**src/rtl/boron_pkg.sv**
```systemverilog
// Shared constants, S-box tables and FSM state type for the BORON-80 key schedule.
package boron_pkg;

  localparam int KEY_WIDTH  = 80;
  localparam int RK_WIDTH   = 64;
  localparam int ROT        = 13;
  localparam int NUM_ROUNDS = 25;
  localparam int IDX_WIDTH  = 5;
  localparam int RC_WIDTH   = 5;

  typedef logic [3:0] nibble_t;

  localparam nibble_t SBOX [16] = '{
    4'hE, 4'h4, 4'hB, 4'h1, 4'h7, 4'h9, 4'hC, 4'hA,
    4'hD, 4'h2, 4'h0, 4'hF, 4'h8, 4'h5, 4'h3, 4'h6
  };

  localparam nibble_t SBOX_INV [16] = '{
    4'hA, 4'h3, 4'h9, 4'hE, 4'h1, 4'hD, 4'hF, 4'h4,
    4'hC, 4'h5, 4'h7, 4'h2, 4'h6, 4'h8, 4'h0, 4'hB
  };

  typedef enum logic [1:0] {
    ST_IDLE,
    ST_PREP,
    ST_EMIT
  } state_t;

endpackage

```
**src/rtl/boron_key_schedule_if.sv**
```systemverilog
// Round-key stream between the key schedule (master) and the round datapath (slave).
interface boron_key_schedule_if;
  import boron_pkg::*;

  logic [RK_WIDTH-1:0]  o_rk;
  logic                 o_rk_valid;
  logic                 i_rk_ready;
  logic [IDX_WIDTH-1:0] o_rk_idx;
  logic                 o_last;

  modport master (
    output o_rk, o_rk_valid, o_rk_idx, o_last,
    input  i_rk_ready
  );

  modport slave (
    input  o_rk, o_rk_valid, o_rk_idx, o_last,
    output i_rk_ready
  );

endinterface

```
**src/rtl/boron_key_step.sv**
```systemverilog
// One key-schedule step: forward F(K, rc) or inverse F^-1(K, rc), purely combinational.
module boron_key_step
  import boron_pkg::*;
#(
  parameter int ROT_BITS = boron_pkg::ROT
) (
  input  logic [KEY_WIDTH-1:0] i_k,
  input  logic [RC_WIDTH-1:0]  i_rc,
  input  logic                 i_inv,
  output logic [KEY_WIDTH-1:0] o_k
);

  logic [KEY_WIDTH-1:0] fwd;
  logic [KEY_WIDTH-1:0] inv_pre;
  logic [KEY_WIDTH-1:0] inv;

  // NOTE: combinational blocks use blocking '=' and assign every output first, so no latch is inferred.
  always_comb begin
    fwd = {i_k[KEY_WIDTH-ROT_BITS-1:0], i_k[KEY_WIDTH-1:KEY_WIDTH-ROT_BITS]};
    fwd[3:0] = SBOX[fwd[3:0]];
    fwd[RK_WIDTH-1 -: RC_WIDTH] = fwd[RK_WIDTH-1 -: RC_WIDTH] ^ i_rc;

    // Inverse undoes the forward operations in reverse order.
    inv_pre = i_k;
    inv_pre[RK_WIDTH-1 -: RC_WIDTH] = inv_pre[RK_WIDTH-1 -: RC_WIDTH] ^ i_rc;
    inv_pre[3:0] = SBOX_INV[inv_pre[3:0]];
    inv = {inv_pre[ROT_BITS-1:0], inv_pre[KEY_WIDTH-1:ROT_BITS]};

    o_k = i_inv ? inv : fwd;
  end

endmodule

```
**src/rtl/boron_key_schedule.sv**
```systemverilog
// Streams round keys RK_0..RK_NUM_ROUNDS in encryption or decryption order from an 80-bit master key.
module boron_key_schedule #(
  parameter int NUM_ROUNDS = boron_pkg::NUM_ROUNDS,
  parameter int ROT        = boron_pkg::ROT
) (
  input  logic                            i_clk,
  input  logic                            i_rst_n,
  input  logic                            i_load,
  input  logic [boron_pkg::KEY_WIDTH-1:0] i_key,
  input  logic                            i_dec,
  boron_key_schedule_if.master            rk_if,
  output logic                            o_busy
);
  import boron_pkg::*;

  localparam logic [IDX_WIDTH-1:0] LAST_IDX = IDX_WIDTH'(NUM_ROUNDS);
  localparam logic [IDX_WIDTH-1:0] PREP_END = IDX_WIDTH'(NUM_ROUNDS - 1);

  state_t               state_q;
  logic [KEY_WIDTH-1:0] key_q;
  logic [KEY_WIDTH-1:0] key_next;
  logic [IDX_WIDTH-1:0] idx_q;
  logic [IDX_WIDTH-1:0] cnt_q;
  logic [RC_WIDTH-1:0]  step_rc;
  logic                 step_inv;
  logic                 dec_q;
  logic                 valid_q;
  logic                 last_q;

  // PREP fast-forwards with rc = cnt+1; EMIT steps toward the next index in the chosen order.
  always_comb begin
    step_inv = 1'b0;
    step_rc  = cnt_q + 1'b1;
    if (state_q == ST_EMIT) begin
      step_inv = dec_q;
      step_rc  = dec_q ? idx_q : idx_q + 1'b1;
    end
  end

  boron_key_step #(.ROT_BITS(ROT)) u_step (
    .i_k   (key_q),
    .i_rc  (step_rc),
    .i_inv (step_inv),
    .o_k   (key_next)
  );

  // NOTE: sequential state uses non-blocking '<=' so every register samples pre-edge values.
  always_ff @(posedge i_clk or negedge i_rst_n) begin
    if (!i_rst_n) begin
      state_q <= ST_IDLE;
      key_q   <= '0;
      idx_q   <= '0;
      cnt_q   <= '0;
      dec_q   <= 1'b0;
      valid_q <= 1'b0;
      last_q  <= 1'b0;
      o_busy  <= 1'b0;
    end else if (i_load) begin
      // A load wins over everything, including a handshake completing this cycle.
      key_q   <= i_key;
      dec_q   <= i_dec;
      idx_q   <= '0;
      cnt_q   <= '0;
      last_q  <= 1'b0;
      o_busy  <= 1'b1;
      state_q <= i_dec ? ST_PREP : ST_EMIT;
      valid_q <= !i_dec;
    end else begin
      unique case (state_q)
        ST_PREP: begin
          key_q <= key_next;
          cnt_q <= cnt_q + 1'b1;
          if (cnt_q == PREP_END) begin
            state_q <= ST_EMIT;
            idx_q   <= LAST_IDX;
            valid_q <= 1'b1;
          end
        end
        ST_EMIT: begin
          if (rk_if.i_rk_ready) begin
            if (last_q) begin
              state_q <= ST_IDLE;
              valid_q <= 1'b0;
              last_q  <= 1'b0;
              o_busy  <= 1'b0;
            end else if (dec_q) begin
              key_q  <= key_next;
              idx_q  <= idx_q - 1'b1;
              last_q <= (idx_q == IDX_WIDTH'(1));
            end else begin
              key_q  <= key_next;
              idx_q  <= idx_q + 1'b1;
              last_q <= (idx_q == LAST_IDX - 1'b1);
            end
          end
        end
        default: ;
      endcase
    end
  end

  assign rk_if.o_rk       = key_q[RK_WIDTH-1:0];
  assign rk_if.o_rk_valid = valid_q;
  assign rk_if.o_rk_idx   = idx_q;
  assign rk_if.o_last     = last_q;

endmodule

```
**src/flat_wrapper.sv**
```systemverilog
// flat-port wrapper written by rule: the top's interface ports become plain ports
module boron_key_schedule_flat import boron_pkg::*;
#(
  parameter int NUM_ROUNDS = boron_pkg::NUM_ROUNDS,
  parameter int ROT        = boron_pkg::ROT
)
  (i_clk, i_rst_n, i_load, i_key, i_dec, o_busy, rk_if_o_rk, rk_if_o_rk_valid, rk_if_o_rk_idx, rk_if_o_last, rk_if_i_rk_ready);
  boron_key_schedule_if rk_if_i ();
  input  logic i_clk;
  input  logic i_rst_n;
  input  logic i_load;
  input  logic [boron_pkg::KEY_WIDTH-1:0] i_key;
  input  logic i_dec;
  output logic o_busy;
  output wire logic [$bits(rk_if_i.o_rk)-1:0] rk_if_o_rk;
  output wire logic [$bits(rk_if_i.o_rk_valid)-1:0] rk_if_o_rk_valid;
  output wire logic [$bits(rk_if_i.o_rk_idx)-1:0] rk_if_o_rk_idx;
  output wire logic [$bits(rk_if_i.o_last)-1:0] rk_if_o_last;
  input wire logic [$bits(rk_if_i.i_rk_ready)-1:0] rk_if_i_rk_ready;
  assign rk_if_o_rk = rk_if_i.o_rk;
  assign rk_if_o_rk_valid = rk_if_i.o_rk_valid;
  assign rk_if_o_rk_idx = rk_if_i.o_rk_idx;
  assign rk_if_o_last = rk_if_i.o_last;
  assign rk_if_i.i_rk_ready = rk_if_i_rk_ready;
  boron_key_schedule #(.NUM_ROUNDS(NUM_ROUNDS), .ROT(ROT)) u_core (.i_clk(i_clk), .i_rst_n(i_rst_n), .i_load(i_load), .i_key(i_key), .i_dec(i_dec), .rk_if(rk_if_i), .o_busy(o_busy));
endmodule
```
**config.mk**
```make
export PLATFORM = asap7
export DESIGN_NAME = boron_key_schedule_flat
export DESIGN_NICKNAME = d
export VERILOG_FILES = /design/src/rtl/boron_pkg.sv /design/src/rtl/boron_key_schedule_if.sv /design/src/rtl/boron_key_step.sv /design/src/rtl/boron_key_schedule.sv /design/src/flat_wrapper.sv
export SDC_FILE = /design/constraint.sdc
export NUM_CORES = 1
export LEC_CHECK = 0
export BUFFER_PORTS_ARGS = -buffer_cell BUFx2_ASAP7_75t_R
export CAP_MARGIN = 0
export CORE_MARGIN = 1
export CORE_UTILIZATION = 56
export CORNER = TC
export DETAILED_ROUTE_END_ITERATION = 16
export PLACE_DENSITY = 0.81
export SYNTH_ARGS = -nofsm -noshare
export SYNTH_HDL_FRONTEND = slang
export SYNTH_SLANG_ARGS = --single-unit
```
**constraint.sdc**
```tcl
# times in ps, capacitances in fF
create_clock -name i_clk -period 485 [get_ports i_clk]
set_input_delay 0 -clock i_clk [delete_from_list [all_inputs] [get_ports i_clk]]
set_output_delay 0 -clock i_clk [all_outputs]
set_load 3 [all_outputs]
```
==> results.md, run 1 <==
- Worst EP required: 538 ps
- Hold Slack: 0.835 ps
- Vias/cell: 7.63
- DRT Pass-1 Iters: 6
- Cell leakage power: 0.0888 µW
- Die Area: 249 µm²
- Fin. Hold Viols: 0
- Clk Latency, worst-skew pair: 67 ps
- Slew Limit Headroom: 17.9%
- Main flop type after synthesis: DFFASRHQNx1
- Ys async rst share: 100%
- Die W: 15.8 µm
- Vias in the first global route: 8618
- Startpoint class of the critical path: flip-flop
- Period utilisation layout: 78.1%
- Crit end category: flip-flop
- Vias: 9604
- Cell Rows: 50
- Synth Warn #: 1
- Pins Over Slew Limit: 0
- Highest routed layer: M5
- CTS root buf: BUFx4
- RR Endpoint: u_core.rk_if.o_last$_DFFE_PN0P_
- Final HPWL DP: 1950 µm
- Max cap viols: 0
- Die H: 15.8 µm
- Final min period: 379 ps
- Routed len/inst: 2.33 µm
- Share of layout cells above drive strength 1: 44.5%
- Setup_tns: 0 ps
- Sink Count: 95
- Mapped cell area: 106 µm²
- Total power: 869 µW
- Htree depth: 3
- IO Port Bufs: 156
- Crit path kind: flip-flop to flip-flop
- Hold Crit Start: i_key[57]
- R2R setup slack: 106 ps
- R2R cell count: 7
- Routability cong.: 0.587
- Core area: 185 µm²
- Critical Path Fanout Max: 68
- Antenna Nets Post-Route: 0
- Crit Reg-Reg Startpoint: u_core.dec_q$_DFFE_PN0P_
- Most common cell after layout, fill and taps aside: BUFx2
- Layout net count: 1240
- FMAX: 2640 MHz
- Final wirelength: 2930 µm
- Largest net degree at the start of global routing: 119
- All-Layer GR Usage: 14.1%
- Synth cell types: 40
- DR WL M4: 431 µm
- First-pass GRT wire length: 4470 µm
- Antenna cells: 0
- Sequential-to-total area share from yosys stat: 33.9%
- Clock Skew: 5.10 ps
- Seq cells post-synth: 95
- CTS Buffer Depth: 2
- Post-CTS setup buffers: 0
- Worst ir drop on vdd: 0.00228 V
- Worst hold path class: primary input to flip-flop
- CTS Hold Bufs: 180
- Most frequent cells in the layout: BUFx2 (336), DFFASRHQNx1 (95), TIEHIx1 (95), AO21x1 (89), INVx1 (83)
- WL M3: 1520 µm
- Initial Util: 57.4%
- IO Count: 157
- CTS tree: done
- Final non-filler cell total: 1259
- Setup violators final: 0
- Inst Count DP: 1063
- Mean Syn Cell Area: 0.126 µm²
- Mapped Cells: 843
- Clock slew at reported path FFs: 29 ps
- Slew @ Worst Pin: 263 ps
- Worst Hold End: u_core.key_q[57]$_DFFE_PN0P_
- WP data arrival: 432 ps
- DRC violations left: 0
- Global route overflow: 0
- CTS Buf Count: 9
- Hold-critical path depth: 6
- Outcome: finished, final reports clean
- Power per cell area: 6680 nW/µm²
- RSZ-0062 raised after global routing: false
- DRC marker count from the first detailed-route iteration: 284
- Area growth, synth to finish: 22.4%
- WL M2: 875 µm
[state kept, by name, indices dropped and copies added (netlist names)]
register	flops
u_core.cnt_q	5
u_core.rk_if.o_last	1
u_core.o_busy	1
u_core.key_q	80
u_core.rk_if.o_rk_idx	5
u_core.dec_q	1
u_core.rk_if.o_rk_valid	1
u_core.state_q	1
[kinds of logic (layout without fill, tap and decap cells)]
group | Yosys count | in the layout | share of synthesized area (%)
xor gates and xnor gates | 28 | 28 | 4.23
buffers and inverters | 229 | 451 | 13.9
and+or+nand+nor | 200 | 200 | 17.6
adders and majority gates | 1 | 1 | 0.124
DFF | 95 | 95 | 33.9
other | 1 | 95 | 0.0412
AOI/OAI and AO/OA | 289 | 289 | 30.2
[critical path: stages (launching register included)]
cell and delay [ps]:
DFFASRHQNx1 105, INVx2 21, BUFx3 69, AND2x2 44, AOI21x1 10, OR5x1 52
AOI21x1 13, BUFx2 22
[stage by stage]
step	area (µm²)	setup WS, ps	utilization (%)
2_1_floorplan	110	209	-
3_3_place_gp	115	134	62.2
3_5_place_dp	115	131	62.2
4_1_cts	130	123	70.2
5_1_grt	130	93.0	70.2
6_report	130	106	70.2
[how the worst max path moves through the flow]
stage,start,endpoint,slack [ps],cells past startpoint
3_3_place_gp,u_core.dec_q$_DFFE_PN0P_,u_core.key_q[46]$_DFFE_PN0P_,134,5
4_1_cts,u_core.dec_q$_DFFE_PN0P_,u_core.rk_if.o_last$_DFFE_PN0P_,123,7
2_1_floorplan,u_core.rk_if.o_last$_DFFE_PN0P_,u_core.key_q[46]$_DFFE_PN0P_,209,7
3_5_place_dp,u_core.dec_q$_DFFE_PN0P_,u_core.key_q[5]$_DFFE_PN0P_,131,5
6_report,u_core.dec_q$_DFFE_PN0P_,u_core.rk_if.o_last$_DFFE_PN0P_,106,7
5_1_grt,u_core.dec_q$_DFFE_PN0P_,u_core.rk_if.o_last$_DFFE_PN0P_,93,7
[synthesized netlist by cell type, drive strengths merged (2+ instances only)]
cell type	instances	area, µm²
AND2	18	1.57
AND3	11	0.962
AND4	66	6.74
AND5	2	0.233
AO21	89	7.79
AO22	6	0.831
AO221	9	1.31
AO32	4	0.467
AOI21	71	8.28
AOI211	3	0.525
BUF	142	10.9
DFFASRHQN	95	36.0
INV	87	3.86
NAND2	75	6.56
NOR2	8	0.700
OA21	15	1.53
OA211	75	8.75
OA22	3	0.437
OA31	2	0.437
OAI21	5	0.583
OAI22	2	0.292
OR3	13	1.14
OR4	4	0.408
OR5	2	0.233
XNOR2	21	3.37
XOR2	7	1.12
[power by group]
part	internal [µW]	switching [µW]
sequential	256	77.4
clock	55.3	79.4
combinational	202	200
[per-layer routing]
layer	vias to the layer above	track usage, %
M4	118	3.50
M2	5069	30.8
M6	0	0
M5	0	3.60
M7	-	0
M1	3426	-
M3	991	30.6
[layout make-up]
cell class                      count  area (µm²)
Multi-Input combinational cell    518        55.4
Tie cell                           95        4.16
Sequential cell                    95        36.0
Timing Repair Buffer              349        26.1
Fill cell                         894        55.1
Tap cell                          100        2.92
Clock inverter                      2       0.175
Inverter                           87        3.89
Clock buffer                       13        1.44
Power figures use the tool's default switching activity.
==> run 2, diff against run 1 <==
- ABC_AREA: unset -> 1
- CORE_UTILIZATION: 56 -> 52
- PLACE_DENSITY: 0.81 -> 0.79
- clock period: 485 -> 330 ps (I/O delays scaled with it)
==> run 2 against run 1 <==
Net effect: worst setup slack worse by 100 ps; power increased to 3.1 times the previous value; clock power grew 57%; routed wire length up 1.7%; count of clock-buffer cells in the layout is 1 lower; via count rose by 0.14%; global-route usage decreased by 0.95 points; register-to-register slack lost 100 ps; critical path depth increased by 3; critical endpoint is now u_core.key_q[16]$_DFFE_PN0P_; largest cell class unchanged; highest routed layer unchanged.
==> results.md, run 2 <==
- Outcome: finished, final reports clean
- Antenna cells: 0 (unchanged)
- Power per cell area: 19100 nW/µm² (+190%)
- Startpoint class of the critical path: flip-flop
- Vias in the first global route: 8642 (+0.28%)
- Layout net count: 1355 (+9.3%)
- Mean Syn Cell Area: 0.126 µm² (-0.23%)
- Final min period: 326 ps (-53.1 ps)
- Ys async rst share: 100% (unchanged)
- Vias/cell: 6.96 (-8.7%)
- Clock slew at reported path FFs: 31 ps (+2 ps)
- Slew Limit Headroom: 27.4% (+9.5 points)
- Die Area: 269 µm² (+8.3%)
- Core occupancy in the finished layout: 68.4% (-1.9 points)
- Sequential-to-total area share from yosys stat: 33.4% (-0.55 points)
- Total power: 2690 µW (+210%)
- Worst hold path class: primary input to flip-flop
- Area growth, synth to finish: 30.2%
- Area share of the largest cell type after synthesis: 33.4% (-0.55 points)
- Largest family of logic cells by synthesized area: compound AO/OA/AOI/OAI gates
- Vias: 9617 (+0.14%)
- Routed len/inst: 2.16 µm (-7.3%)
- Antenna Nets Post-Route: 0 (unchanged)
- Most common cell after layout, fill and taps aside: BUFx2
- Fin. Hold Viols: 0 (unchanged)
- Period utilisation layout: 98.7% (+21 points)
- Global route overflow: 0 (unchanged)
- Most flops, register: u_core.key_q
- First-pass GRT wire length: 4500 µm (+0.85%)
- Final wirelength: 2980 µm (+1.7%)
- Crit path kind: flip-flop to flip-flop
- Initial Util: 52.5% (-4.8 points)
- Mapped Cells: 859 (+1.9%)
- Setup_tns: 0 ps (unchanged)
- Clk Latency, worst-skew pair: 68 ps (about the same)
- Crit-path cells: INVx3 -> NAND2x2 -> NOR2x2 -> NOR2x1 -> INVx1 -> NAND2x2 -> BUFx6f -> BUFx10 -> AOI21x1 -> AOI22x1
- IO Port Bufs: 156 (unchanged)
- Setup violators final: 0 (unchanged)
- Seq cells post-synth: 95 (unchanged)
- Main flop type after synthesis: DFFASRHQNx1
- Max reg flops: 80 (unchanged)
- DRC violations left: 0 (unchanged)
- Most frequent cell after synthesis: AO21x1
- Crit path top cell by count: NAND2x2
- Final HPWL DP: 2030 µm (+4.2%)
- Die W: 16.4 µm (+4.0%)
- Synth top area cells: DFFASRHQNx1 (33%), AO21x1 (13%), AOI21x1 (8.6%)
- Worst ir drop on vdd: 0.00605 V (+170%)
- Slew @ Worst Pin: 232 ps (-30.4 ps)
- Crit end category: flip-flop
- Routability cong.: 0.580 (-1.1%)
- RSZ-0062 raised after global routing: true
- Clock Skew: 5.76 ps (+0.659 ps)
- All-Layer GR Usage: 13.2% (-0.95 points)
- Share of layout cells above drive strength 1: 40.5% (-4.0 points)
- Post-synthesis compound-gate area fraction: 38.2% (+8.0 points)
- Cell Rows: 53 (+6.0%)
- Mapped cell area: 108 µm² (+1.7%)
- Worst EP required: 378 ps (-160 ps)
- CTS tree: done
- DRC marker count from the first detailed-route iteration: 329 (+16%)
- CTS root buf: BUFx4
- WP data arrival: 374 ps (-59 ps)
- Critical Path Fanout Max: 23 (-66%)
- Commonest cells in the netlist: AO21x1 (157), BUFx2 (114), DFFASRHQNx1 (95), NAND2x1 (92), INVx1 (90)
- Cell leakage power: 0.0984 µW (+11%)
- Htree depth: 3 (unchanged)
- DRT Pass-1 Iters: 4 (-2)
- Core area: 206 µm² (+11%)
- Xor-xnor portion of the synthesized cell area: 2.08% (-2.1 points)
- Synth cell types: 38 (-5.0%)
- FMAX: 3070 MHz (+16%)
- Slowest cell on crit path: DFFASRHQNx1
- Most frequent cells in the layout: BUFx2 (402), AO21x1 (157), DFFASRHQNx1 (95), TIEHIx1 (95), NAND2x1 (91)
- Pins Over Slew Limit: 0 (unchanged)
- Adder-cell share of the synthesized area: 0.122% (-0.0020 points)
- IO Count: 157 (unchanged)
- Worst stage delay on the critical path: 75 ps (-30 ps)
- Sink Count: 95 (unchanged)
- Yosys top cell by area: DFFASRHQNx1
- Largest net degree at the start of global routing: 82 (-31%)
- CTS Buf Count: 9 (unchanged)
- Die H: 16.4 µm (+4.0%)
- CTS Buffer Depth: 2 (unchanged)
- Simple-Gate Fraction of Synth Area: 12.6% (-5.0 points)
- Synth Warn #: 1 (unchanged)
- Max cap viols: 0 (unchanged)
run 2: cells by family after synthesis:
| logic type | count (synthesis) |
|---|---|
| AO/OA/AOI/OAI | 374 |
| XOR/XNOR | 14 |
| adder cells (fa/ha/maj) | 1 |
| buffers and inverters | 227 |
| flip-flops | 95 |
| other | 1 |
| AND/OR/NAND/NOR | 147 |
run 2: final cells by class:
type / count / area (µm²)
fillers: 1076 / 65.0
multi-input cells: 536 / 57.2
flip-flops and latches: 95 / 36.0
repair buffers: 439 / 34.0
inverters: 94 / 4.26
tie cells: 95 / 4.16
well taps: 106 / 3.09
clock buffers: 12 / 1.50
clock inverters: 4 / 0.306
run 2: final timing paths:
check / start / slack [ps] / endpoint / cells after the start
worst max-delay path: u_core.rk_if.o_rk_valid$_DFFE_PN0P_ / 4 / u_core.key_q[16]$_DFFE_PN0P_ / 10
worst min register to register: u_core.key_q[39]$_DFFE_PN0P_ / 58 / u_core.key_q[39]$_DFFE_PN0P_ / 1
min in group asynchronous: i_rst_n / 10 / u_core.key_q[53]$_DFFE_PN0P_ / 6
worst max register to register: u_core.rk_if.o_rk_valid$_DFFE_PN0P_ / 4 / u_core.key_q[16]$_DFFE_PN0P_ / 10
worst min-delay path: i_key[54] / 2 / u_core.key_q[54]$_DFFE_PN0P_ / 6
max in group asynchronous: i_rst_n / 250 / u_core.key_q[59]$_DFFE_PN0P_ / 5
run 2: per-layer routing:
| metal | routed length [µm] | vias to the layer above | track usage, % |
|---|---|---|---|
| M4 | 412 | 102 | 3.34 |
| M6 | 0 | 0 | 0 |
| M3 | 1550 | 830 | 28.0 |
| M5 | 100 | 0 | 3.00 |
| M1 | - | 3566 | - |
| M2 | 921 | 5119 | 29.7 |
| M7 | 0 | - | 0 |
run 2: critical path: cells and delay by family, from the launching register on:
kind | cells | cell delay, ps
AO/OA/AOI/OAI | 2 | 42
buffers and inverters | 4 | 91
flip-flops | 1 | 75
AND/OR/NAND/NOR | 4 | 83
run 2: power breakdown:
group          internal (µW)  leakage (µW)  switching, µW
logic                    745        0.0793            952
clock network           90.0       0.00226            122
registers                579        0.0169            198
total                   1410        0.0984           1270
run 2: repair_timing:
| action | CTS | global route |
|---|---|---|
| hold buffers | 226 | 21 |
| endpoints found under the setup margin | 0 | 54 |
| hold endpoints to repair | 133 | 21 |
| setup buffers | 0 | 7 |
| resized for setup | 0 | 9 |
run 2: through the flow:
| stage | hold slack, ps | instance area, µm² | cells | worst slack [ps] |
|---|---|---|---|---|
| global placement | 25.7 | 120 | 1110 | 12.3 |
| CTS | -13.0 | 138 | 1352 | 2.63 |
| detailed placement | 25.8 | 120 | 1110 | 7.89 |
| global route | 0.00863 | 141 | 1381 | -1.86 |
| finish | 1.52 | 141 | 1381 | 4.17 |
| floorplan | -21.2 | 112 | 953 | 24.9 |
